==> src/rtl/mips32_load_writeback.sv <==
// rtl/mips32_load_writeback.sv - MIPS32 writeback stage: ALU retire, load align/extend/merge, stall and timeout
module mips32_load_writeback #(
   parameter int N       = 32,
   parameter int O       = 5,
   parameter int TIMEOUT = 255,
   parameter int TW      = $clog2(TIMEOUT + 1)
) (
   input  logic         clk,
   input  logic         rstn,
   input  logic         wb_val,
   output logic         wb_rdy,
   input  logic [O-1:0] wb_adr,
   input  logic [N-1:0] wb_res,
   input  logic         wb_is_load,
   input  logic [2:0]   wb_ltype,
   input  logic         mem_rvalid,
   input  logic [N-1:0] mem_rdata,
   output logic [O-1:0] gpr_wr_adr,
   output logic [N-1:0] gpr_wr_dat,
   output logic         gpr_wr_val,
   output logic [3:0]   gpr_byte_en,
   output logic         stall,
   output logic         addr_err,
   output logic         bus_err
);

   localparam logic [2:0] LT_LB  = 3'd0;
   localparam logic [2:0] LT_LBU = 3'd1;
   localparam logic [2:0] LT_LH  = 3'd2;
   localparam logic [2:0] LT_LHU = 3'd3;
   localparam logic [2:0] LT_LW  = 3'd4;
   localparam logic [2:0] LT_LWL = 3'd5;
   localparam logic [2:0] LT_LWR = 3'd6;
   localparam logic [2:0] LT_RSV = 3'd7;

   typedef enum logic {
      IDLE     = 1'b0,
      WAIT_MEM = 1'b1
   } state_t;

   state_t        state_q;
   logic [O-1:0]  ld_adr_q;
   logic [2:0]    ld_type_q;
   logic [1:0]    ld_k_q;
   logic [TW-1:0] cnt_q;

   logic [O-1:0]  wr_adr_q;
   logic [N-1:0]  wr_dat_q;
   logic          wr_val_q;
   logic [3:0]    wr_be_q;
   logic          addr_err_q;
   logic          bus_err_q;

   logic          misalign;
   logic [N-1:0]  lane_w;
   logic [N-1:0]  fmt_dat_d;
   logic [3:0]    fmt_be_d;

   // Handshake and hold are pure decodes of the state register
   assign wb_rdy      = (state_q == IDLE);
   assign stall       = (state_q == WAIT_MEM);
   assign gpr_wr_adr  = wr_adr_q;
   assign gpr_wr_dat  = wr_dat_q;
   assign gpr_wr_val  = wr_val_q;
   assign gpr_byte_en = wr_be_q;
   assign addr_err    = addr_err_q;
   assign bus_err     = bus_err_q;

   // Alignment check on the incoming request; unaligned halfwords/words and the reserved type abort at accept
   always_comb begin
      misalign = 1'b0;
      case (wb_ltype)
         LT_LH, LT_LHU: misalign = wb_res[0];
         LT_LW:         misalign = (wb_res[1:0] != 2'b00);
         LT_RSV:        misalign = 1'b1;
         default:       misalign = 1'b0;
      endcase
   end

   // Format the returned word: lane select and extend, or LWL/LWR shift with partial byte enables
   always_comb begin
      lane_w    = mem_rdata >> {ld_k_q, 3'b000};
      fmt_dat_d = mem_rdata;
      fmt_be_d  = 4'hF;
      case (ld_type_q)
         LT_LB:  fmt_dat_d = {{(N-8){lane_w[7]}}, lane_w[7:0]};
         LT_LBU: fmt_dat_d = {{(N-8){1'b0}}, lane_w[7:0]};
         LT_LH:  fmt_dat_d = {{(N-16){lane_w[15]}}, lane_w[15:0]};
         LT_LHU: fmt_dat_d = {{(N-16){1'b0}}, lane_w[15:0]};
         LT_LWR: begin
            fmt_dat_d = lane_w;
            fmt_be_d  = 4'hF >> ld_k_q;
         end
         LT_LWL: begin
            // ~k equals 3-k for a 2-bit offset
            fmt_dat_d = mem_rdata << {~ld_k_q, 3'b000};
            fmt_be_d  = 4'hF << (~ld_k_q);
         end
         default: begin
            fmt_dat_d = mem_rdata;
            fmt_be_d  = 4'hF;
         end
      endcase
   end

   // Writeback FSM: retires ALU results, tracks one outstanding load, and registers every output pulse
   always_ff @(posedge clk or negedge rstn) begin
      if (!rstn) begin
         state_q    <= IDLE;
         ld_adr_q   <= '0;
         ld_type_q  <= '0;
         ld_k_q     <= '0;
         cnt_q      <= '0;
         wr_adr_q   <= '0;
         wr_dat_q   <= '0;
         wr_val_q   <= 1'b0;
         wr_be_q    <= '0;
         addr_err_q <= 1'b0;
         bus_err_q  <= 1'b0;
      end else begin
         wr_val_q   <= 1'b0;
         addr_err_q <= 1'b0;
         bus_err_q  <= 1'b0;
         case (state_q)
            IDLE: begin
               // A response with nothing outstanding is a protocol error, never written back
               if (mem_rvalid) begin
                  bus_err_q <= 1'b1;
               end
               if (wb_val) begin
                  if (!wb_is_load) begin
                     // r0 writes are suppressed and the write port keeps its previous contents
                     if (wb_adr != '0) begin
                        wr_val_q <= 1'b1;
                        wr_adr_q <= wb_adr;
                        wr_dat_q <= wb_res;
                        wr_be_q  <= 4'hF;
                     end
                  end else if (misalign) begin
                     addr_err_q <= 1'b1;
                  end else begin
                     ld_adr_q  <= wb_adr;
                     ld_type_q <= wb_ltype;
                     ld_k_q    <= wb_res[1:0];
                     cnt_q     <= '0;
                     state_q   <= WAIT_MEM;
                  end
               end
            end
            WAIT_MEM: begin
               // Data arriving in the expiry cycle takes priority over the timeout
               if (mem_rvalid) begin
                  if (ld_adr_q != '0) begin
                     wr_val_q <= 1'b1;
                     wr_adr_q <= ld_adr_q;
                     wr_dat_q <= fmt_dat_d;
                     wr_be_q  <= fmt_be_d;
                  end
                  state_q <= IDLE;
               end else if (cnt_q == TW'(TIMEOUT - 1)) begin
                  bus_err_q <= 1'b1;
                  cnt_q     <= '0;
                  state_q   <= IDLE;
               end else begin
                  cnt_q <= cnt_q + 1'b1;
               end
            end
            default: state_q <= IDLE;
         endcase
      end
   end

endmodule

==> config.mk <==
export PLATFORM = ihp-sg13g2
export DESIGN_NAME = mips32_load_writeback
export DESIGN_NICKNAME = d
export VERILOG_FILES = /design/src/rtl/mips32_load_writeback.sv
export SDC_FILE = /design/constraint.sdc
export NUM_CORES = 1
export LEC_CHECK = 0
export BUFFER_PORTS_ARGS = -buffer_cell sg13g2_buf_2
export CAP_MARGIN = 20
export CORE_MARGIN = 20
export CORE_UTILIZATION = 35
export DETAILED_ROUTE_END_ITERATION = 12
export MAX_ROUTING_LAYER = Metal4
export SYNTH_ARGS = -nofsm -noshare
export SYNTH_HDL_FRONTEND = slang
export SYNTH_SLANG_ARGS = --single-unit
==> constraint.sdc <==
create_clock -name clk -period 1.2 [get_ports clk]
set_input_delay 0.18 -clock clk [delete_from_list [all_inputs] [get_ports clk]]
set_output_delay 0.18 -clock clk [all_outputs]
set_load 0.1 [all_outputs]
==> results of run 1 <==
## layout by cell type (no fill, tap or decap), types with 16 or more instances in the layout
cell and count:
a21oi_1 26, a221oi_1 58, buf_1 98, buf_16 16
buf_2 147, buf_8 24, dfrbpq_1 55, mux2_1 50
nand2_1 46, nand3_1 25, nor2_1 46, nor2b_1 16
o21ai_1 37
## power by group through the flow
stage | Clock [mW] | Combinational [mW] | Sequential [mW]
2_1_floorplan | 0 | 1.89 | 5.43
3_3_place_gp | 0 | 4.68 | 3.95
3_5_place_dp | 0 | 4.75 | 3.97
4_1_cts | 2.97 | 4.88 | 3.96
5_1_grt | 3.07 | 5.27 | 4.03
6_report | 2.96 | 5.01 | 3.97
## area by class of cell
type / count / area (um2)
clock buffer: 31 / 851
clock inverter: 1 / 5.44
fill: 1379 / 11900
inverter: 15 / 102
multi-input combinational: 411 / 4630
sequential: 63 / 3100
timing repair buffer: 269 / 2700
## state kept, by name (all words and copies together), names as in the netlist
| name | cells |
|---|---|
| gpr_wr_dat | 32 |
| stall | 1 |
| gpr_wr_val | 1 |
| bus_err | 1 |
| cnt_q | 8 |
| gpr_byte_en | 4 |
| ld_adr_q | 5 |
| addr_err | 1 |
| ld_type_q | 3 |
| gpr_wr_adr | 5 |
| ld_k_q | 2 |
## synthesized netlist by cell type
cell	instances
and2_1	16
or3_1	2
buf_8	6
nor2b_1	18
nor2_1	46
buf_2	23
buf_1	21
nand3_1	25
inv_1	13
xor2_1	1
nand3b_1	4
nand2b_1	14
inv_4	2
dfrbpq_1	63
and4_1	9
nor4_1	2
or2_1	2
a21oi_1	30
nor3_2	2
nor2_2	3
buf_4	7
and3_1	9
o21ai_1	37
mux2_1	51
nor3_1	7
a21oi_2	4
nor2b_2	2
nand2_1	47
a221oi_1	58
a22oi_1	2
a21o_1	9
or4_1	7
nand4_1	3
nand2_2	1
## worst min-delay path, stage by stage
cell     delay [ns]
buf_2          0.07
nand2_1        0.03
o21ai_1        0.04
## path summary, 6_finish.rpt
check / from / endpoint / slack (ns)
hold reg to reg: gpr_wr_adr[2] / gpr_wr_adr[2] / 0.29
max in group asynchronous: rstn / gpr_wr_adr[4] / 0.69
setup reg to reg: ld_k_q[1] / gpr_wr_dat[25] / -0.06
min in group asynchronous: rstn / cnt_q[2] / 0.13
setup / recovery: ld_k_q[1] / gpr_wr_dat[25] / -0.06
hold / removal: wb_adr[3] / ld_adr_q[3] / 0.07
## through the flow
step | instances | power [mW]
6_report | 790 | 11.9
3_3_place_gp | 744 | 8.63
2_1_floorplan | 546 | 7.32
5_1_grt | 790 | 12.4
3_5_place_dp | 744 | 8.72
4_1_cts | 786 | 11.8
## cells by family (layout without fill, tap and decap cells)
kind of cell    after synthesis  count (layout)  synth area share (%)
flops                        63              63                  36.9
xor+xnor                      1               1                 0.174
compound gates              140             140                  19.7
simple gates                219             219                  23.9
mux                          51              51                  11.1
buf+inv                      72             316                  8.33
## per-layer routing
metal,part of all wire (%),vias to the layer above,track usage (%)
Metal1,-,2527,-
Metal2,51,2406,21.3
Metal4,4.0,0,0
Metal5,0,-,-
Metal3,44,167,13.2
## repair_timing
action / CTS / global route
endpoints found under the hold margin: 0 / 0
gates resized for setup: 17 / 25
hold buffers: 0 / 0
setup buffers: 10 / 5
setup endpoints to repair: 35 / 33
pin swaps: 15 / 20
==> results.py, run 1 <==
metrics = {
    "finish": {
        "layout-drive-gt1-share_pct": 29.9,
        "syn_to_final_growth_pct": 36.2,
        "nets": 854,
        "antenna_cells": 0,
        "final_area_mm2": 0.0114,
        "post-route-util_pct": 48.9,
    },
    "clock_tree": {
        "cts_buffers": 17,
        "cts.sinks": 63,
        "clk_latency_ns": 0.30,
        "path_clk_slew_ns": 0.03,
        "cts_max_path_buffers": 2,
        "cts_tree": "built",
        "htree_levels": 4,
        "root_buffer": "buf_8",
    },
    "floorplan": {
        "die_h_um": 195,
        "num_tap_cells": 0,
        "start_util_pct": 35.9,
        "dieArea_mm2": 0.0379,
        "die_w_um": 195,
        "coreArea_mm2": 0.0233,
        "row_count": 40,
        "design.portCount": 123,
    },
    "global_route": {
        "grt_max_degree": 17,
        "antenna_found_initial": 0,
        "grt_pass1_vias": 5231,
        "gr-total-overflow": 0,
        "grt_usage_pct": 11.6,
        "grt_pass1_wl_um": 36800,
    },
    "power_and_ir_drop": {
        "ir_drop_v": 0.0208,
        "power_frac_comb_pct": 41.9,
        "leakage_nw": 826,
        "p_switching_mw": 4.41,
        "clkPwrFrac_pct": 24.8,
        "seq_power_share_pct": 33.3,
        "p_int_mw": 7.53,
        "p_sw_share_pct": 36.9,
        "p_per_area_mw_per_mm2": 1050,
    },
    "worst_setup_path": {
        "slowest_stage": "dfrbpq_2",
        "worst_setup_path_end_kind": "register",
        "crit_arrival_ns": 1.41,
        "cp-start-kind": "register",
        "crit_buf_inv": 5,
        "cp_max_fo": 8,
        "critPathTopFamily": "buffers and inverters",
        "critical_path_class": "reg -> reg",
        "cp.required_ns": 1.36,
        "slowest_delay_ns": 0.21,
        "crit_chain": "buf_2, mux2_2, buf_2, buf_1, nand2_2, a21oi_2, nor2_2, buf_8, buf_8, a221oi_1",
        "cp.depth": 10,
        "r2r.worst_path.cells": 10,
    },
    "timing": {
        "slew_viol_final": 0,
        "fanout_violations": 1,
        "rsz0062_at_grt": "true",
        "setup_tns_ns": -0.738,
        "fmax_mhz": 795,
        "fin_ws_ns": -0.0579,
        "fin_crit_sh_pct": 105,
        "hold_viol_final": 0,
        "slew_headroom_pct": 89.3,
        "setup_viol": 20,
        "worst_pin_slew_ns": 0.267,
        "hold_slack_ns": 0.0723,
        "skew_ns": 0.0147,
        "period_needed_ns": 1.26,
    },
    "detailed_routing": {
        "routed_wl_um": 24200,
        "wl_metal4_um": 973,
        "num_vias": 5100,
        "route.detailed.wl_per_inst_um": 30.7,
        "drtIter0Drc": 362,
        "wl_metal2_um": 12500,
        "dr.pass1.iters": 5,
        "avgViaCountPerCell": 6.46,
        "drc": 0,
        "wl_metal3_um": 10800,
        "route.antenna.remaining_nets": 0,
    },
    "placement": {
        "detailed_place_hpwl_um": 19800,
        "place_congestion": 0.762,
        "numPortBuffers": 122,
        "pre_cts_slack_ns": -0.118,
        "postPlaceCellArea_mm2": 0.0102,
    },
    "worst_hold_path": {
        "whs_path_depth": 3,
        "hold_class": "in -> reg",
    },
    "logic_synthesis": {
        "yosys_warnings": 1,
        "yosys-top-cells-area": "dfrbpq_1 37%, mux2_1 11%, a221oi_1 10%",
        "synth.top_cell.area_share_pct": 36.9,
        "syn-instance-count": 546,
        "syn-mean-instance-area_um2": 15.3,
        "ys_seq_elements": 63,
        "yosys.area.top_type": "dfrbpq_1",
        "yosysSeqAreaShare_pct": 36.9,
        "syn-num-nets": 623,
        "yosysUniqueCellTypes": 34,
        "netlist_area_mm2": 0.00836,
    },
    "flow_run": {
        "cap_violations": 0,
    },
    "outcome": {
        "violations": "max-fanout violations, negative setup slack",
        "status": "finished with violations",
    },
}
(Power assumes the default switching activity.)
==> run 2, diff against run 1 <==
--- a/config.mk
+++ b/config.mk
@@ -11,6 +11,7 @@
 export CORE_UTILIZATION = 35
 export DETAILED_ROUTE_END_ITERATION = 12
 export MAX_ROUTING_LAYER = Metal4
+export SETUP_SLACK_MARGIN = 0.4
 export SYNTH_ARGS = -nofsm -noshare
 export SYNTH_HDL_FRONTEND = slang
 export SYNTH_SLANG_ARGS = --single-unit
==> constraint.sdc (replaced) <==
create_clock -name clk -period 1.2 [get_ports clk]
set_input_delay 0.18 -clock clk [delete_from_list [all_inputs] [get_ports clk]]
set_output_delay 0.18 -clock clk [all_outputs]
set_load 0.02 [all_outputs]
==> run 2 against run 1 <==
Against the previous run: sequential power increased by 4%; global-route usage is 0.10 points lower; routed wire length increased by 8.4%; combinational power down 4.8%; register-to-register slack better by 0.02 ns; critical path depth down 3; highest routed layer unchanged; clock-buffer cell count is the same; via count rose by 7.2%; clock skew fell by 0.0048 ns; critical endpoint is now gpr_wr_dat[11]; first-iteration DRC count up 52%; worst setup slack better by 0.018 ns; flip-flop and latch count did not move; the flow still finishes with violations (max-fanout violations, negative setup slack).
==> results.py, run 2 (same netlist as run 1, synthesis figures left out) <==
metrics = {
    "worst_setup_path": {
        "cp.required_ns": 1.37,
        "slowest_stage": "dfrbpq_2",
        "worst_setup_path_end_kind": "register",
        "crit_chain": "buf_1, mux2_1, mux2_1, a21oi_2, buf_2, a221oi_1, a21o_1",
        "r2r.worst_path.cells": 7,
        "slowest_delay_ns": 0.21,
        "crit_top_cell": "mux2_1",
        "cp-start-kind": "register",
        "r2r_start": "ld_k_q[1]",
        "cp_max_fo": 5,
        "crit_arrival_ns": 1.41,
        "critical_path_class": "reg -> reg",
        "r2r-end": "gpr_wr_dat[11]",
        "ff2ff_setup_slack_ns": -0.04,
    },
    "finish": {
        "fillers": 1213,
        "largest_reg_flops": 32,
        "final_common_cell": "buf_1",
        "layout_common_cells": "128 x buf_1, 122 x buf_2, 68 x buf_8",
        "fin_cells": 843,
        "syn_to_final_growth_pct": 56.7,
        "layout-drive-gt1-share_pct": 37.7,
        "antenna_cells": 0,
        "post-route-util_pct": 56.2,
        "nets": 907,
    },
    "global_route": {
        "grt_pass1_wl_um": 36200,
        "grt_max_degree": 17,
        "grt_pass1_vias": 5117,
        "antenna_found_initial": 0,
        "grt_usage_pct": 11.5,
        "gr-total-overflow": 0,
    },
    "timing": {
        "skew_ns": 0.00986,
        "worst_pin_slew_ns": 0.253,
        "setup_viol": 22,
        "fin_crit_sh_pct": 103,
        "fanout_violations": 1,
        "fmax_mhz": 807,
        "hold_viol_final": 0,
        "setup_tns_ns": -0.284,
        "slew_headroom_pct": 89.9,
        "slew_viol_final": 0,
        "fin_ws_ns": -0.0396,
        "rsz0062_at_grt": "true",
        "hold_slack_ns": 0.0835,
        "period_needed_ns": 1.24,
    },
    "floorplan": {
        "design.portCount": 123,
        "dieArea_mm2": 0.0379,
        "die_w_um": 195,
        "coreArea_mm2": 0.0233,
        "num_tap_cells": 0,
        "die_h_um": 195,
        "row_count": 40,
        "start_util_pct": 35.9,
    },
    "clock_tree": {
        "cts_hold_buf": 0,
        "cts_buffers": 17,
        "cts_tree": "built",
        "path_clk_slew_ns": 0.03,
        "clk_latency_ns": 0.30,
        "cts_max_path_buffers": 2,
        "cts.sinks": 63,
        "htree_levels": 4,
        "root_buffer": "buf_8",
    },
    "power_and_ir_drop": {
        "p_per_area_mw_per_mm2": 905,
        "ir_drop_v": 0.0276,
        "leakage_nw": 777,
    },
    "outcome": {
        "status": "finished with violations",
        "violations": "max-fanout violations, negative setup slack",
    },
    "detailed_routing": {
        "route.detailed.wl_per_inst_um": 31.1,
        "route.antenna.remaining_nets": 0,
        "wl_metal2_um": 14200,
        "wl_metal4_um": 1260,
        "drc": 0,
        "dr.pass1.iters": 5,
        "num_vias": 5467,
        "avgViaCountPerCell": 6.49,
        "routed_wl_um": 26300,
        "drtIter0Drc": 551,
        "wl_metal3_um": 10800,
    },
    "placement": {
        "place_inst": 727,
        "place_congestion": 0.745,
        "numPortBuffers": 122,
        "detailed_place_hpwl_um": 19200,
    },
    "worst_hold_path": {
        "whs_path_depth": 3,
        "min_from": "wb_ltype[2]",
        "min_to": "ld_type_q[2]",
        "hold_class": "in -> reg",
    },
    "flow_run": {
        "cap_violations": 0,
    },
}
==> run 2: power breakdown <==
| part | internal, mW | switching (mW) |
|---|---|---|
| Combinational | 2.64 | 2.13 |
| Clock | 2.12 | 0.827 |
| Sequential | 3.75 | 0.373 |
==> run 2: repair_timing <==
action                                  4_1_cts  5_1_grt
setup buffers                                14       70
endpoints found under the setup margin       70      103
pin swaps                                    49       32
resized for setup                            83      119
==> run 2: worst max-delay path: cells and delay by family, from the launching register on <==
| family | cells | cell delay (ns) |
|---|---|---|
| AO/OA/AOI/OAI | 3 | 0.34 |
| multiplexers | 2 | 0.34 |
| buffers and inverters | 2 | 0.22 |
| flip-flops | 1 | 0.21 |
==> run 2: cell type report <==
type | count | area, um2 | area share (%)
clock buffer | 31 | 851 | 6.49
clock inverter | 1 | 5.44 | 0.0415
inverter | 15 | 129 | 0.983
multi-input combinational | 411 | 4720 | 36.0
sequential | 63 | 3180 | 24.2
timing repair buffer | 322 | 4220 | 32.2
==> run 2: how the worst max path moves through the flow <==
stage                             from             end  cells past startpoint
after CTS                    ld_k_q[0]  gpr_wr_dat[31]                      9
after floorplan           ld_type_q[0]  gpr_wr_dat[14]                      7
after global placement       ld_k_q[1]   gpr_wr_dat[9]                      6
after detailed placement     ld_k_q[0]   gpr_wr_dat[9]                      8
after global routing         ld_k_q[1]  gpr_wr_dat[29]                      8
final                        ld_k_q[1]  gpr_wr_dat[11]                      7
==> run 2: metrics by stage <==
step           cell area [um2]  total power, mW  worst slack, ns
2_1_floorplan             8730             6.17            0.138
3_3_place_gp             10100             7.17          -0.0268
3_5_place_dp             10100             7.26           -0.281
4_1_cts                  11600             10.7         -0.00137
5_1_grt                  13100             12.3           -0.119
6_report                 13100             11.9          -0.0396
==> run 2: metal layers <==
layer	part of all wire (%)	track usage, %	up-vias
Metal1	-	-	2628
Metal2	54	21.6	2616
Metal3	41	12.6	223
Metal4	4.8	0.0930	0
Metal5	0	-	-
==> run 3, diff against run 2 <==
--- a/config.mk
+++ b/config.mk
@@ -5,6 +5,7 @@
 export SDC_FILE = /design/constraint.sdc
 export NUM_CORES = 1
 export LEC_CHECK = 0
+export ABC_AREA = 1
 export BUFFER_PORTS_ARGS = -buffer_cell sg13g2_buf_2
 export CAP_MARGIN = 20
 export CORE_MARGIN = 20
==> run 3 against run 2 <==
Against the previous run: the flow finishes with violations (max-fanout violations); core utilization increased by 0.46 points; area after synthesis is 2.7% higher; sequential power is 11% lower; worst setup slack better by 0.076 ns; global-route usage is 0.60 points lower; combinational power fell by 30%; sequential share of layout area down 0.60 points; clock skew rose by 0.015 ns; critical path depth increased by 4; total power down 16%; via count rose by 0.15%; critical endpoint is now gpr_wr_dat[13]; highest routed layer unchanged.
==> results.py, run 3 <==
metrics = {
    "outcome": {
        "status": "finished with violations",
        "violations": "max-fanout violations",
    },
    "detailed_routing": {
        "drc": 0,
        "avgViaCountPerCell": 5.39,
        "routed_wl_um": 24300,
        "drtIter0Drc": 322,
        "num_vias": 5475,
        "route.antenna.remaining_nets": 0,
        "route.detailed.wl_per_inst_um": 23.9,
        "dr.pass1.iters": 5,
    },
    "floorplan": {
        "die_w_um": 197,
        "coreArea_mm2": 0.0237,
        "row_count": 40,
        "design.portCount": 123,
        "die_h_um": 197,
        "start_util_pct": 36.3,
        "dieArea_mm2": 0.0387,
        "num_tap_cells": 0,
    },
    "flow_run": {
        "cap_violations": 0,
    },
    "worst_setup_path": {
        "cp_max_fo": 8,
        "worst_setup_path_end_kind": "register",
        "r2r.worst_path.cells": 11,
        "cp-start-kind": "register",
        "cp.required_ns": 1.40,
        "crit_chain": "buf_1, nand2b_2, nor4_2, nor2_2, inv_8, buf_16, buf_16, buf_2, nor2_2, nand2_1, nand2_1",
        "critPathTopFamily": "simple AND/OR/NAND/NOR gates",
        "cp.depth": 11,
        "critical_path_class": "reg -> reg",
        "crit_buf_inv": 5,
        "crit_arrival_ns": 1.36,
        "slowest_delay_ns": 0.25,
        "slowest_stage": "dfrbpq_2",
    },
    "placement": {
        "place_congestion": 0.659,
        "detailed_place_hpwl_um": 18400,
        "numPortBuffers": 122,
        "postPlaceCellArea_mm2": 0.0103,
        "place_inst": 910,
    },
    "global_route": {
        "grt_pass1_wl_um": 34700,
        "grt_max_degree": 17,
        "antenna_found_initial": 0,
        "grt_pass1_vias": 5272,
        "grt_usage_pct": 10.9,
        "gr-total-overflow": 0,
    },
    "logic_synthesis": {
        "yosys-top-cells-area": "dfrbpq_1 36%, nand2_1 20%, nor2_1 9.8%",
        "synth-main-ff-cell": "dfrbpq_1",
        "netlist_area_mm2": 0.00859,
        "ys_top_cells_by_count": "240 x nand2_1, 116 x nor2_1, 69 x o21ai_1, 63 x dfrbpq_1, 43 x nand3_1",
        "synth_most_common_cell": "nand2_1",
        "yosysSeqAreaShare_pct": 35.9,
        "yosysUniqueCellTypes": 29,
        "ys_seq_elements": 63,
        "yosys.area.top_type": "dfrbpq_1",
        "syn-num-nets": 792,
        "synth.top_cell.area_share_pct": 35.9,
        "syn-mean-instance-area_um2": 12.0,
        "yosys_warnings": 1,
        "syn-instance-count": 715,
    },
    "finish": {
        "largest_reg_flops": 32,
        "syn_to_final_growth_pct": 56.1,
        "layout_common_cells": "192 x nand2_1, 119 x buf_1, 107 x buf_2",
        "nets": 1079,
        "final_area_mm2": 0.0134,
        "antenna_cells": 0,
        "layout-drive-gt1-share_pct": 37.9,
        "fillers": 1322,
        "final_common_cell": "nand2_1",
        "fin_cells": 1015,
    },
    "timing": {
        "hold_slack_ns": 0.0894,
        "setup_tns_ns": 0,
        "fmax_mhz": 859,
        "rsz0062_at_grt": "true",
        "slew_viol_final": 0,
        "fanout_violations": 1,
        "setup_viol": 0,
        "period_needed_ns": 1.16,
        "fin_crit_sh_pct": 97.0,
        "worst_pin_slew_ns": 0.206,
        "skew_ns": 0.0252,
        "slew_headroom_pct": 91.8,
        "hold_viol_final": 0,
    },
    "power_and_ir_drop": {
        "leakage_nw": 763,
        "ir_drop_v": 0.0262,
        "p_per_area_mw_per_mm2": 744,
    },
    "clock_tree": {
        "root_buffer": "buf_8",
        "cts_buffers": 17,
        "htree_levels": 4,
        "path_clk_slew_ns": 0.03,
        "cts_hold_buf": 0,
        "cts.sinks": 63,
        "clk_latency_ns": 0.31,
        "cts_max_path_buffers": 2,
        "cts_tree": "built",
    },
    "worst_hold_path": {
        "hold_class": "in -> reg",
        "whs_path_depth": 3,
    },
}
run 3: cell types whose count changed in the layout (fill, tap and decap cells not counted), moves of 18 or more:
cell	before	now
a221oi_1	58	0
nand3_1	25	43
nor2_1	45	89
o21ai_1	37	69
nand2_2	11	69
nand2_1	37	192
mux2_1	51	0
nor2_2	4	31
run 3: final cells by class:
class | count | area [um2] | share of cell area, %
repair buffers | 308 | 4160 | 31.0
clock inverters | 1 | 5.44 | 0.0406
flip-flops and latches | 63 | 3170 | 23.6
clock buffers | 31 | 851 | 6.34
inverters | 39 | 256 | 1.91
multi-input cells | 573 | 4970 | 37.0
run 3: where the power goes:
group | internal [mW] | total [mW] | switching, mW
logic | 1.80 | 3.36 | 1.56
registers | 3.42 | 3.66 | 0.241
clock network | 2.13 | 2.96 | 0.827
run 3: path summary, 6_finish.rpt:
check                                   start              to  slack, ns
worst max-delay path                    stall  gpr_wr_dat[13]       0.04
min in group asynchronous                rstn   gpr_wr_dat[3]       0.22
worst max register to register          stall  gpr_wr_dat[13]       0.04
worst min-delay path                wb_res[0]       ld_k_q[0]       0.09
max in group asynchronous                rstn   gpr_wr_dat[5]       0.67
worst min register to register  gpr_wr_dat[9]   gpr_wr_dat[9]       0.29
run 3: per-layer routing:
metal | wire length [um] | GRT usage (%) | up-vias
Metal4 | 841 | 0 | 0
Metal2 | 12800 | 19.2 | 2432
Metal1 | - | - | 2893
Metal5 | 0 | - | -
Metal3 | 10600 | 13.0 | 150
run 3: kinds of logic (layout without fill, tap and decap cells):
logic type	after synthesis	after routing	synth area share (%)
and+or+nand+nor	476	476	43.6
AOI/OAI and AO/OA	91	91	9.71
buffers and inverters	79	379	9.71
DFF	63	63	35.9
xor gates and xnor gates	6	6	1.01
run 3: worst min-delay path, delay by kind of cell:
family                 cells  cell delay [ns]
AND/OR/NAND/NOR            1             0.06
AO/OA/AOI/OAI              1             0.03
buffers and inverters      1             0.08
run 3: what timing repair did:
item | in CTS | in global routing
setup buffers | 25 | 48
pin swaps | 36 | 46
hold endpoints to repair | 0 | 0
gates resized for setup | 160 | 111
setup endpoints to repair | 89 | 98
run 3: metrics by stage:
| step | power (mW) | utilization, % | setup WS [ns] |
|---|---|---|---|
| floorplan | 4.95 | - | 0.0436 |
| global placement | 5.85 | 43.4 | 0.0145 |
| detailed placement | 5.87 | 43.4 | -0.0255 |
| CTS | 9.46 | 52.1 | 0.0895 |
| global route | 10.4 | 56.7 | -0.00846 |
| finish | 9.98 | 56.7 | 0.0364 |
